`src/rtl/cattrap_move_capture_if.sv`:
```
// Move handshake between the CatTrap input stage and the game core.
//   move_valid  producer -> consumer  move offered, held until accepted
//   move_ready  consumer -> producer  consumer accepts the offered move
//   move_row    producer -> consumer  3-bit row index of the offered move
//   move_col    producer -> consumer  3-bit column index of the offered move
// Modports: master (input stage), slave (game core).
interface cattrap_move_capture_if;
  logic       move_valid;
  logic       move_ready;
  logic [2:0] move_row;
  logic [2:0] move_col;

  modport master (output move_valid, output move_row, output move_col, input move_ready);
  modport slave  (input move_valid, input move_row, input move_col, output move_ready);
endinterface

```
`src/rtl/cattrap_move_capture.sv`:
```
// cattrap_move_capture: upstream input stage for the CatTrap game core.
// Synchronises and debounces BtnU. Each debounced press samples the one-hot
// Row/Col switch banks; a legal selection is encoded to 3-bit indices and
// offered on the move handshake, an illegal one raises a 1-cycle err_pulse.
// Ports:
//   clk         system clock
//   Reset       asynchronous, active-high reset
//   BtnU        raw "place move" button (asynchronous)
//   Row, Col    raw one-hot switch banks (asynchronous)
//   mv          move handshake (master): move_valid/move_ready/move_row/move_col
//   err_pulse   1-cycle pulse: selection rejected
//   move_count  accepted-move counter
// Optional feature macro: CATTRAP_MOVE_COUNT_EN
//   defined     -> move_count counts accepted transfers, 8-bit wrap, Reset-only clear
//   not defined -> move_count is tied to zero and no counter flops exist
module cattrap_move_capture #(
  parameter int DEBOUNCE_CYCLES = 1000000,
  parameter int CNT_W           = 20
) (
  input  logic                         clk,
  input  logic                         Reset,
  input  logic                         BtnU,
  input  logic [7:0]                   Row,
  input  logic [7:0]                   Col,
  cattrap_move_capture_if.master       mv,
  output logic                         err_pulse,
  output logic [7:0]                   move_count
);

  typedef enum logic [1:0] {IDLE, CHECK, OFFER, RELEASE} state_t;

  state_t state, state_n;

  logic             btn_s1, btn_s2;
  logic [7:0]       row_s1, row_s2, col_s1, col_s2;
  logic [CNT_W-1:0] db_cnt;
  logic             btn_db, btn_db_q;
  logic [7:0]       row_cap, col_cap;
  logic [2:0]       row_q, col_q;
  logic             legal;
  logic             press;

  function automatic logic is_onehot(input logic [7:0] v);
    return (v != 8'd0) && ((v & (v - 8'd1)) == 8'd0);
  endfunction

  function automatic logic [2:0] enc(input logic [7:0] v);
    logic [2:0] idx;
    idx = '0;
    for (int unsigned i = 0; i < 8; i++) begin
      if (v[i]) idx = 3'(i);
    end
    return idx;
  endfunction

  // Two-flop synchronisers; only the s2 stage is consumed downstream.
  always_ff @(posedge clk or posedge Reset) begin
    if (Reset) begin
      btn_s1 <= 1'b0;
      btn_s2 <= 1'b0;
      row_s1 <= '0;
      row_s2 <= '0;
      col_s1 <= '0;
      col_s2 <= '0;
    end else begin
      btn_s1 <= BtnU;
      btn_s2 <= btn_s1;
      row_s1 <= Row;
      row_s2 <= row_s1;
      col_s1 <= Col;
      col_s2 <= col_s1;
    end
  end

  // Debounce: count consecutive mismatch cycles; the DEBOUNCE_CYCLES-th one
  // flips btn_db. Any agreement restarts the count.
  always_ff @(posedge clk or posedge Reset) begin
    if (Reset) begin
      db_cnt   <= '0;
      btn_db   <= 1'b0;
      btn_db_q <= 1'b0;
    end else begin
      btn_db_q <= btn_db;
      if (btn_s2 != btn_db) begin
        if (db_cnt == CNT_W'(DEBOUNCE_CYCLES - 1)) begin
          btn_db <= btn_s2;
          db_cnt <= '0;
        end else begin
          db_cnt <= db_cnt + CNT_W'(1);
        end
      end else begin
        db_cnt <= '0;
      end
    end
  end

  assign press = btn_db && !btn_db_q;
  assign legal = is_onehot(row_cap) && is_onehot(col_cap);

  always_ff @(posedge clk or posedge Reset) begin
    if (Reset) state <= IDLE;
    else       state <= state_n;
  end

  always_comb begin
    state_n       = state;
    err_pulse     = 1'b0;
    mv.move_valid = 1'b0;
    case (state)
      IDLE:    if (press) state_n = CHECK;
      CHECK: begin
        if (legal) begin
          state_n = OFFER;
        end else begin
          err_pulse = 1'b1;
          state_n   = RELEASE;
        end
      end
      OFFER: begin
        mv.move_valid = 1'b1;
        if (mv.move_ready) state_n = RELEASE;
      end
      RELEASE: if (!btn_db) state_n = IDLE;
      default: state_n = IDLE;
    endcase
  end

  // Selection is frozen at the press and the encoded indices at CHECK, so
  // later switch movement cannot disturb an outstanding offer.
  always_ff @(posedge clk or posedge Reset) begin
    if (Reset) begin
      row_cap <= '0;
      col_cap <= '0;
      row_q   <= '0;
      col_q   <= '0;
    end else begin
      if (state == IDLE && press) begin
        row_cap <= row_s2;
        col_cap <= col_s2;
      end
      if (state == CHECK && legal) begin
        row_q <= enc(row_cap);
        col_q <= enc(col_cap);
      end
    end
  end

  assign mv.move_row = row_q;
  assign mv.move_col = col_q;

`ifdef CATTRAP_MOVE_COUNT_EN
  logic [7:0] cnt_q;

  always_ff @(posedge clk or posedge Reset) begin
    if (Reset)                                cnt_q <= '0;
    else if (state == OFFER && mv.move_ready) cnt_q <= cnt_q + 8'd1;
  end

  assign move_count = cnt_q;
`else
  assign move_count = '0;
`endif

endmodule

```
`src/flat_wrapper.sv`:
```
// flat-port wrapper written by rule: the top's interface ports become plain ports
module cattrap_move_capture_flat 
#(
  parameter int DEBOUNCE_CYCLES = 1000000,
  parameter int CNT_W           = 20
)
  (clk, Reset, BtnU, Row, Col, err_pulse, move_count, mv_move_valid, mv_move_row, mv_move_col, mv_move_ready);
  cattrap_move_capture_if mv_i ();
  input  logic clk;
  input  logic Reset;
  input  logic BtnU;
  input  logic [7:0] Row;
  input  logic [7:0] Col;
  output logic err_pulse;
  output logic [7:0] move_count;
  output wire logic [$bits(mv_i.move_valid)-1:0] mv_move_valid;
  output wire logic [$bits(mv_i.move_row)-1:0] mv_move_row;
  output wire logic [$bits(mv_i.move_col)-1:0] mv_move_col;
  input wire logic [$bits(mv_i.move_ready)-1:0] mv_move_ready;
  assign mv_move_valid = mv_i.move_valid;
  assign mv_move_row = mv_i.move_row;
  assign mv_move_col = mv_i.move_col;
  assign mv_i.move_ready = mv_move_ready;
  cattrap_move_capture #(.DEBOUNCE_CYCLES(DEBOUNCE_CYCLES), .CNT_W(CNT_W)) u_core (.clk(clk), .Reset(Reset), .BtnU(BtnU), .Row(Row), .Col(Col), .mv(mv_i), .err_pulse(err_pulse), .move_count(move_count));
endmodule
```
`config.mk`:
```
export PLATFORM = ihp-sg13g2
export DESIGN_NAME = cattrap_move_capture_flat
export DESIGN_NICKNAME = d
export VERILOG_FILES = /design/src/rtl/cattrap_move_capture_if.sv /design/src/rtl/cattrap_move_capture.sv /design/src/flat_wrapper.sv
export SDC_FILE = /design/constraint.sdc
export NUM_CORES = 1
export LEC_CHECK = 0
export BUFFER_PORTS_ARGS = -buffer_cell sg13g2_buf_2
export CORE_MARGIN = 20
export CORE_UTILIZATION = 51
export CTS_CLUSTER_DIAMETER = 100
export CTS_CLUSTER_SIZE = 6
export DETAILED_ROUTE_END_ITERATION = 6
export GPL_TIMING_DRIVEN = 0
export PLACE_DENSITY = 0.76
export RECOVER_POWER = 25
export SYNTH_ARGS = -nofsm -noshare
export SYNTH_HDL_FRONTEND = slang
export SYNTH_SLANG_ARGS = --single-unit
```
`constraint.sdc`:
```
create_clock -name clk -period 2.1 [get_ports clk]
set_clock_uncertainty 0.2 [all_clocks]
set_input_delay 0.21 -clock clk [delete_from_list [all_inputs] [get_ports clk]]
set_output_delay 0.21 -clock clk [all_outputs]
set_load 0.01 [all_outputs]
```
==> tab_implementation.tex <==
\begin{tabular}{lr}
\hline
Metric & Value \\
\hline
\multicolumn{2}{l}{\textbf{Routing}} \\
\quad Iteration count of the initial detailed-routing pass & 4 \\
\quad Count of antenna-violating nets left after detailed routing & 0 \\
\quad DR vias & 1998 \\
\quad Initial detailed-routing violation count & 91 \\
\quad Post-DR wirelength/cell & 23.5 microns \\
\quad Wl on Metal2 & 4.75 mm \\
\quad Total Metal3 wirelength after detailed routing & 3.33 mm \\
\quad Number of vias per cell after detailed routing & 5.76 \\
\quad Detailed-routed wire length on Metal4 & 79 microns \\
\quad Number of remaining DRC errors & 0 \\
\quad Wirelength, routed & 8.16 mm \\
\quad DR top layer & Metal4 \\
\multicolumn{2}{l}{\textbf{Status}} \\
\quad Status & finished, violations left \\
\quad Violations in the final reports & negative hold slack, max-fanout violations \\
\multicolumn{2}{l}{\textbf{Floorplan}} \\
\quad Taps Inserted & 0 \\
\quad Initial Util & 53.4\% \\
\quad Full die area & 0.0215 sq mm \\
\quad Total I/O pin count & 36 \\
\quad Die Y-Extent & 146 microns \\
\quad Horizontal extent of the die & 146 microns \\
\quad Core outline area & 0.0108 sq mm \\
\quad Floorplan row count & 27 \\
\multicolumn{2}{l}{\textbf{Setup path}} \\
\quad Setup slack of the most critical reg-to-reg path & 0.37 ns \\
\quad Critical path's slowest cell & sg13g2\_dfrbpq\_1 \\
\quad Classification of the worst setup path & flip-flop to primary output \\
\quad Type of destination of the critical path & primary output \\
\quad Number of buffer and inverter instances along the worst setup path & 3 \\
\quad Top delay family on crit path & simple AND/OR/NAND/NOR gates \\
\quad Reg2Reg Depth & 7 \\
\quad Data required time at the worst endpoint & 1.69 ns \\
\quad Maximum cell stage delay along the critical path & 0.17 ns \\
\quad Crit path cell chain & buf\_4, buf\_1, o21ai\_1, a21o\_1, nand4\_1, nor3\_1, nor2\_1, buf\_2 \\
\quad Element type at the critical path start & flip-flop \\
\quad Crit path arrival time & 1.37 ns \\
\quad Total number of cells along the worst setup path & 8 \\
\quad Largest fanout on the critical path & 8 \\
\multicolumn{2}{l}{\textbf{Min path}} \\
\quad Cells on Worst Hold Path & 0 \\
\quad Min-delay worst type & flip-flop to flip-flop \\
\multicolumn{2}{l}{\textbf{Timing}} \\
\quad Final setup viols & 0 \\
\quad Number of max-slew violations in the final report & 0 \\
\quad Measured slew at the worst slew-check pin & 0.433 ns \\
\quad Ratio of final minimum period to clock period & 84.6\% \\
\quad Tmin final & 1.78 ns \\
\quad Fin Hold WS & -0.00146 ns \\
\quad Number of max-fanout violations in the final report & 1 \\
\quad Count of endpoints failing hold in the final timing report & 1 \\
\quad Maximum clock frequency & 0.563 GHz \\
\quad RSZ-0062 raised after global routing & false \\
\quad Max-slew headroom at the worst pin & 82.7\% \\
\quad Accumulated negative setup slack & 0 ns \\
\multicolumn{2}{l}{\textbf{Synthesis}} \\
\quad Distinct cells, synth & 30 \\
\quad Library cell with the largest summed area after synthesis & sg13g2\_dfrbpq\_1 \\
\quad Syn Area/Cell & 23.2 sq um \\
\quad Synth Instances & 249 \\
\quad Sequential-to-total area share from yosys stat & 67.8\% \\
\quad Area fraction of the dominant cell type after synthesis & 67.8\% \\
\quad Post-Syn Area & 0.00578 sq mm \\
\quad Total of flip-flops plus latches after synthesis & 80 \\
\quad Most frequently used flop master after synthesis & sg13g2\_dfrbpq\_1 \\
\quad Synth warnings & 1 \\
\quad Main area contributors after synthesis & sg13g2\_dfrbpq\_1, sg13g2\_mux2\_1, sg13g2\_nor2\_1, sg13g2\_xor2\_1, sg13g2\_xnor2\_1 \\
\multicolumn{2}{l}{\textbf{GRT}} \\
\quad GRT Util Overall & 5.57\% \\
\quad Via count of the first global-routing pass & 2140 \\
\quad Global-route wire length before repair & 13.3 mm \\
\quad Grt ovf & 0 \\
\quad Maximum number of pins on one net before global-route repair & 17 \\
\quad Antenna violations before repair & 0 \\
\multicolumn{2}{l}{\textbf{CTS}} \\
\quad \# Post-CTS Setup Buffers & 0 \\
\quad CTS tree & built \\
\quad Sink Count & 80 \\
\quad Clock Latency Late Sink & 0.33 ns \\
\quad Clock slew at reported path FFs & 0.03 ns \\
\quad CTS buffer count & 17 \\
\quad CTS H-Tree Depth & 4 \\
\quad Maximum clock path buffer count & 2 \\
\quad CTS root buffer & sg13g2\_buf\_4 \\
\multicolumn{2}{l}{\textbf{Placement}} \\
\quad Total half-perimeter wirelength after legalization and detailed placement & 5.46 mm \\
\quad Quantity of I/O buffers inserted on ports & 27 \\
\quad Final weighted congestion in routability-driven placement & 0.492 \\
\multicolumn{2}{l}{\textbf{Layout}} \\
\quad Commonest cells after routing, fill and taps aside & sg13g2\_dfrbpq\_1, sg13g2\_buf\_1, sg13g2\_nor2\_1, sg13g2\_dlygate4sd3\_1, sg13g2\_buf\_2 \\
\quad Post-Route Utilization & 65.4\% \\
\quad Ant. Diodes & 0 \\
\quad Leading cell type in the layout, fill and taps excluded & sg13g2\_dfrbpq\_1 \\
\quad Sequential cell area & 0.00392 sq mm \\
\quad Area growth, synth to finish & 22.5\% \\
\quad Layout fillers & 482 \\
\quad Proportion of layout cells with a drive suffix above 1 & 13.8\% \\
\quad Number of nets in the finished design & 369 \\
\quad Total area of multi-input combinational cells & 0.00170 sq mm \\
\multicolumn{2}{l}{\textbf{Pwr}} \\
\quad Power density over the cells & 437 mW/mm\^{}2 \\
\quad Worst supply voltage drop on vdd & 2.50 mV \\
\quad Static leakage power & 287 nW \\
\multicolumn{2}{l}{\textbf{Flow run}} \\
\quad Max-cap violations & 0 \\
\hline
\end{tabular}
[what timing repair did]
| action | in CTS | in global routing |
|---|---|---|
| setup endpoints to repair | 0 | 0 |
| endpoints found under the hold margin | 30 | 0 |
| hold buffers | 30 | 0 |
| gates resized for setup | 0 | 0 |
[final cells by class]
class / count / share of cell area (%)
buffer: 13 / 1.44
sequential: 80 / 55.4
multi-input combinational: 145 / 24.0
timing repair buffer: 74 / 12.1
inverter: 10 / 0.769
tie: 8 / 0.820
clock buffer: 17 / 5.54
[cells by family (layout without fill, tap and decap cells)]
family	after synthesis	in the layout	synth area share, %
AND/OR/NAND/NOR	87	87	14.1
flip-flops	80	80	67.8
multiplexers	24	24	7.56
buffers and inverters	23	114	2.70
XOR/XNOR	21	21	5.27
AO/OA/AOI/OAI	13	13	2.42
other	1	8	0.126
[final timing paths]
| path | from | endpoint |
|---|---|---|
| max | u_core.col_cap[5] | err_pulse |
| min | u_core.row_s1[4] | u_core.row_s2[4] |
| max reg2reg | u_core.col_cap[5] | u_core.mv.move_row[0] |
| min reg2reg | u_core.row_s1[4] | u_core.row_s2[4] |
| max in group asynchronous | Reset | u_core.btn_db |
| min in group asynchronous | Reset | u_core.row_s2[7] |
[worst reg2reg max path: stages (launching register included)]
cell and delay (ns):
sg13g2_dfrbpq_1 0.17, sg13g2_buf_4 0.07, sg13g2_buf_1 0.13, sg13g2_o21ai_1 0.12, sg13g2_a21o_1 0.13, sg13g2_nand4_1 0.16, sg13g2_nor4_2 0.38, sg13g2_mux2_1 0.25
[registers in the layout, summed over array words and instances, names as in the netlist]
| register | flops |
|---|---|
| u_core.row_cap | 8 |
| u_core.btn_db_q | 1 |
| u_core.col_s1 | 8 |
| u_core.col_cap | 8 |
| u_core.mv.move_col | 3 |
| u_core.btn_db | 1 |
| u_core.btn_s2 | 1 |
| u_core.row_s1 | 8 |
| u_core.state | 2 |
| u_core.mv.move_row | 3 |
| u_core.row_s2 | 8 |
| u_core.btn_s1 | 1 |
| u_core.db_cnt | 20 |
| u_core.col_s2 | 8 |
[cells in the mapped netlist, types with 4 or more instances]
cell,count
sg13g2_o21ai_1,6
sg13g2_or4_1,5
sg13g2_buf_1,12
sg13g2_xnor2_1,8
sg13g2_nor3_1,9
sg13g2_inv_1,10
sg13g2_mux2_1,23
sg13g2_nor4_1,4
sg13g2_nor2_1,30
sg13g2_xor2_1,13
sg13g2_nand3_1,9
sg13g2_nand4_1,6
sg13g2_dfrbpq_1,80
sg13g2_nand2_1,7
[power by group]
| part | switching, mW | total, mW | internal, mW |
|---|---|---|---|
| combinational | 0.0369 | 0.0854 | 0.0485 |
| clock | 0.354 | 0.927 | 0.573 |
| sequential | 0.00898 | 2.08 | 2.07 |
[through the flow]
| step | instance area, sq um | total power [mW] | cells | setup slack (ns) |
|---|---|---|---|---|
| floorplan | 5830 | 2.13 | 256 | 0.0942 |
| global route | 7080 | 3.18 | 347 | 0.205 |
| finish | 7080 | 3.10 | 347 | 0.324 |
| CTS | 7080 | 3.12 | 347 | 0.304 |
| global placement | 6080 | 2.15 | 283 | -0.394 |
| detailed placement | 6200 | 2.15 | 300 | 0.374 |
[layer usage]
layer,up-vias,GRT usage (%)
Metal5,-,0
Metal1,1109,-
Metal3,23,8.27
Metal4,0,0
Metal2,866,14.8
Note: power is estimated with default switching activity, not from simulation.
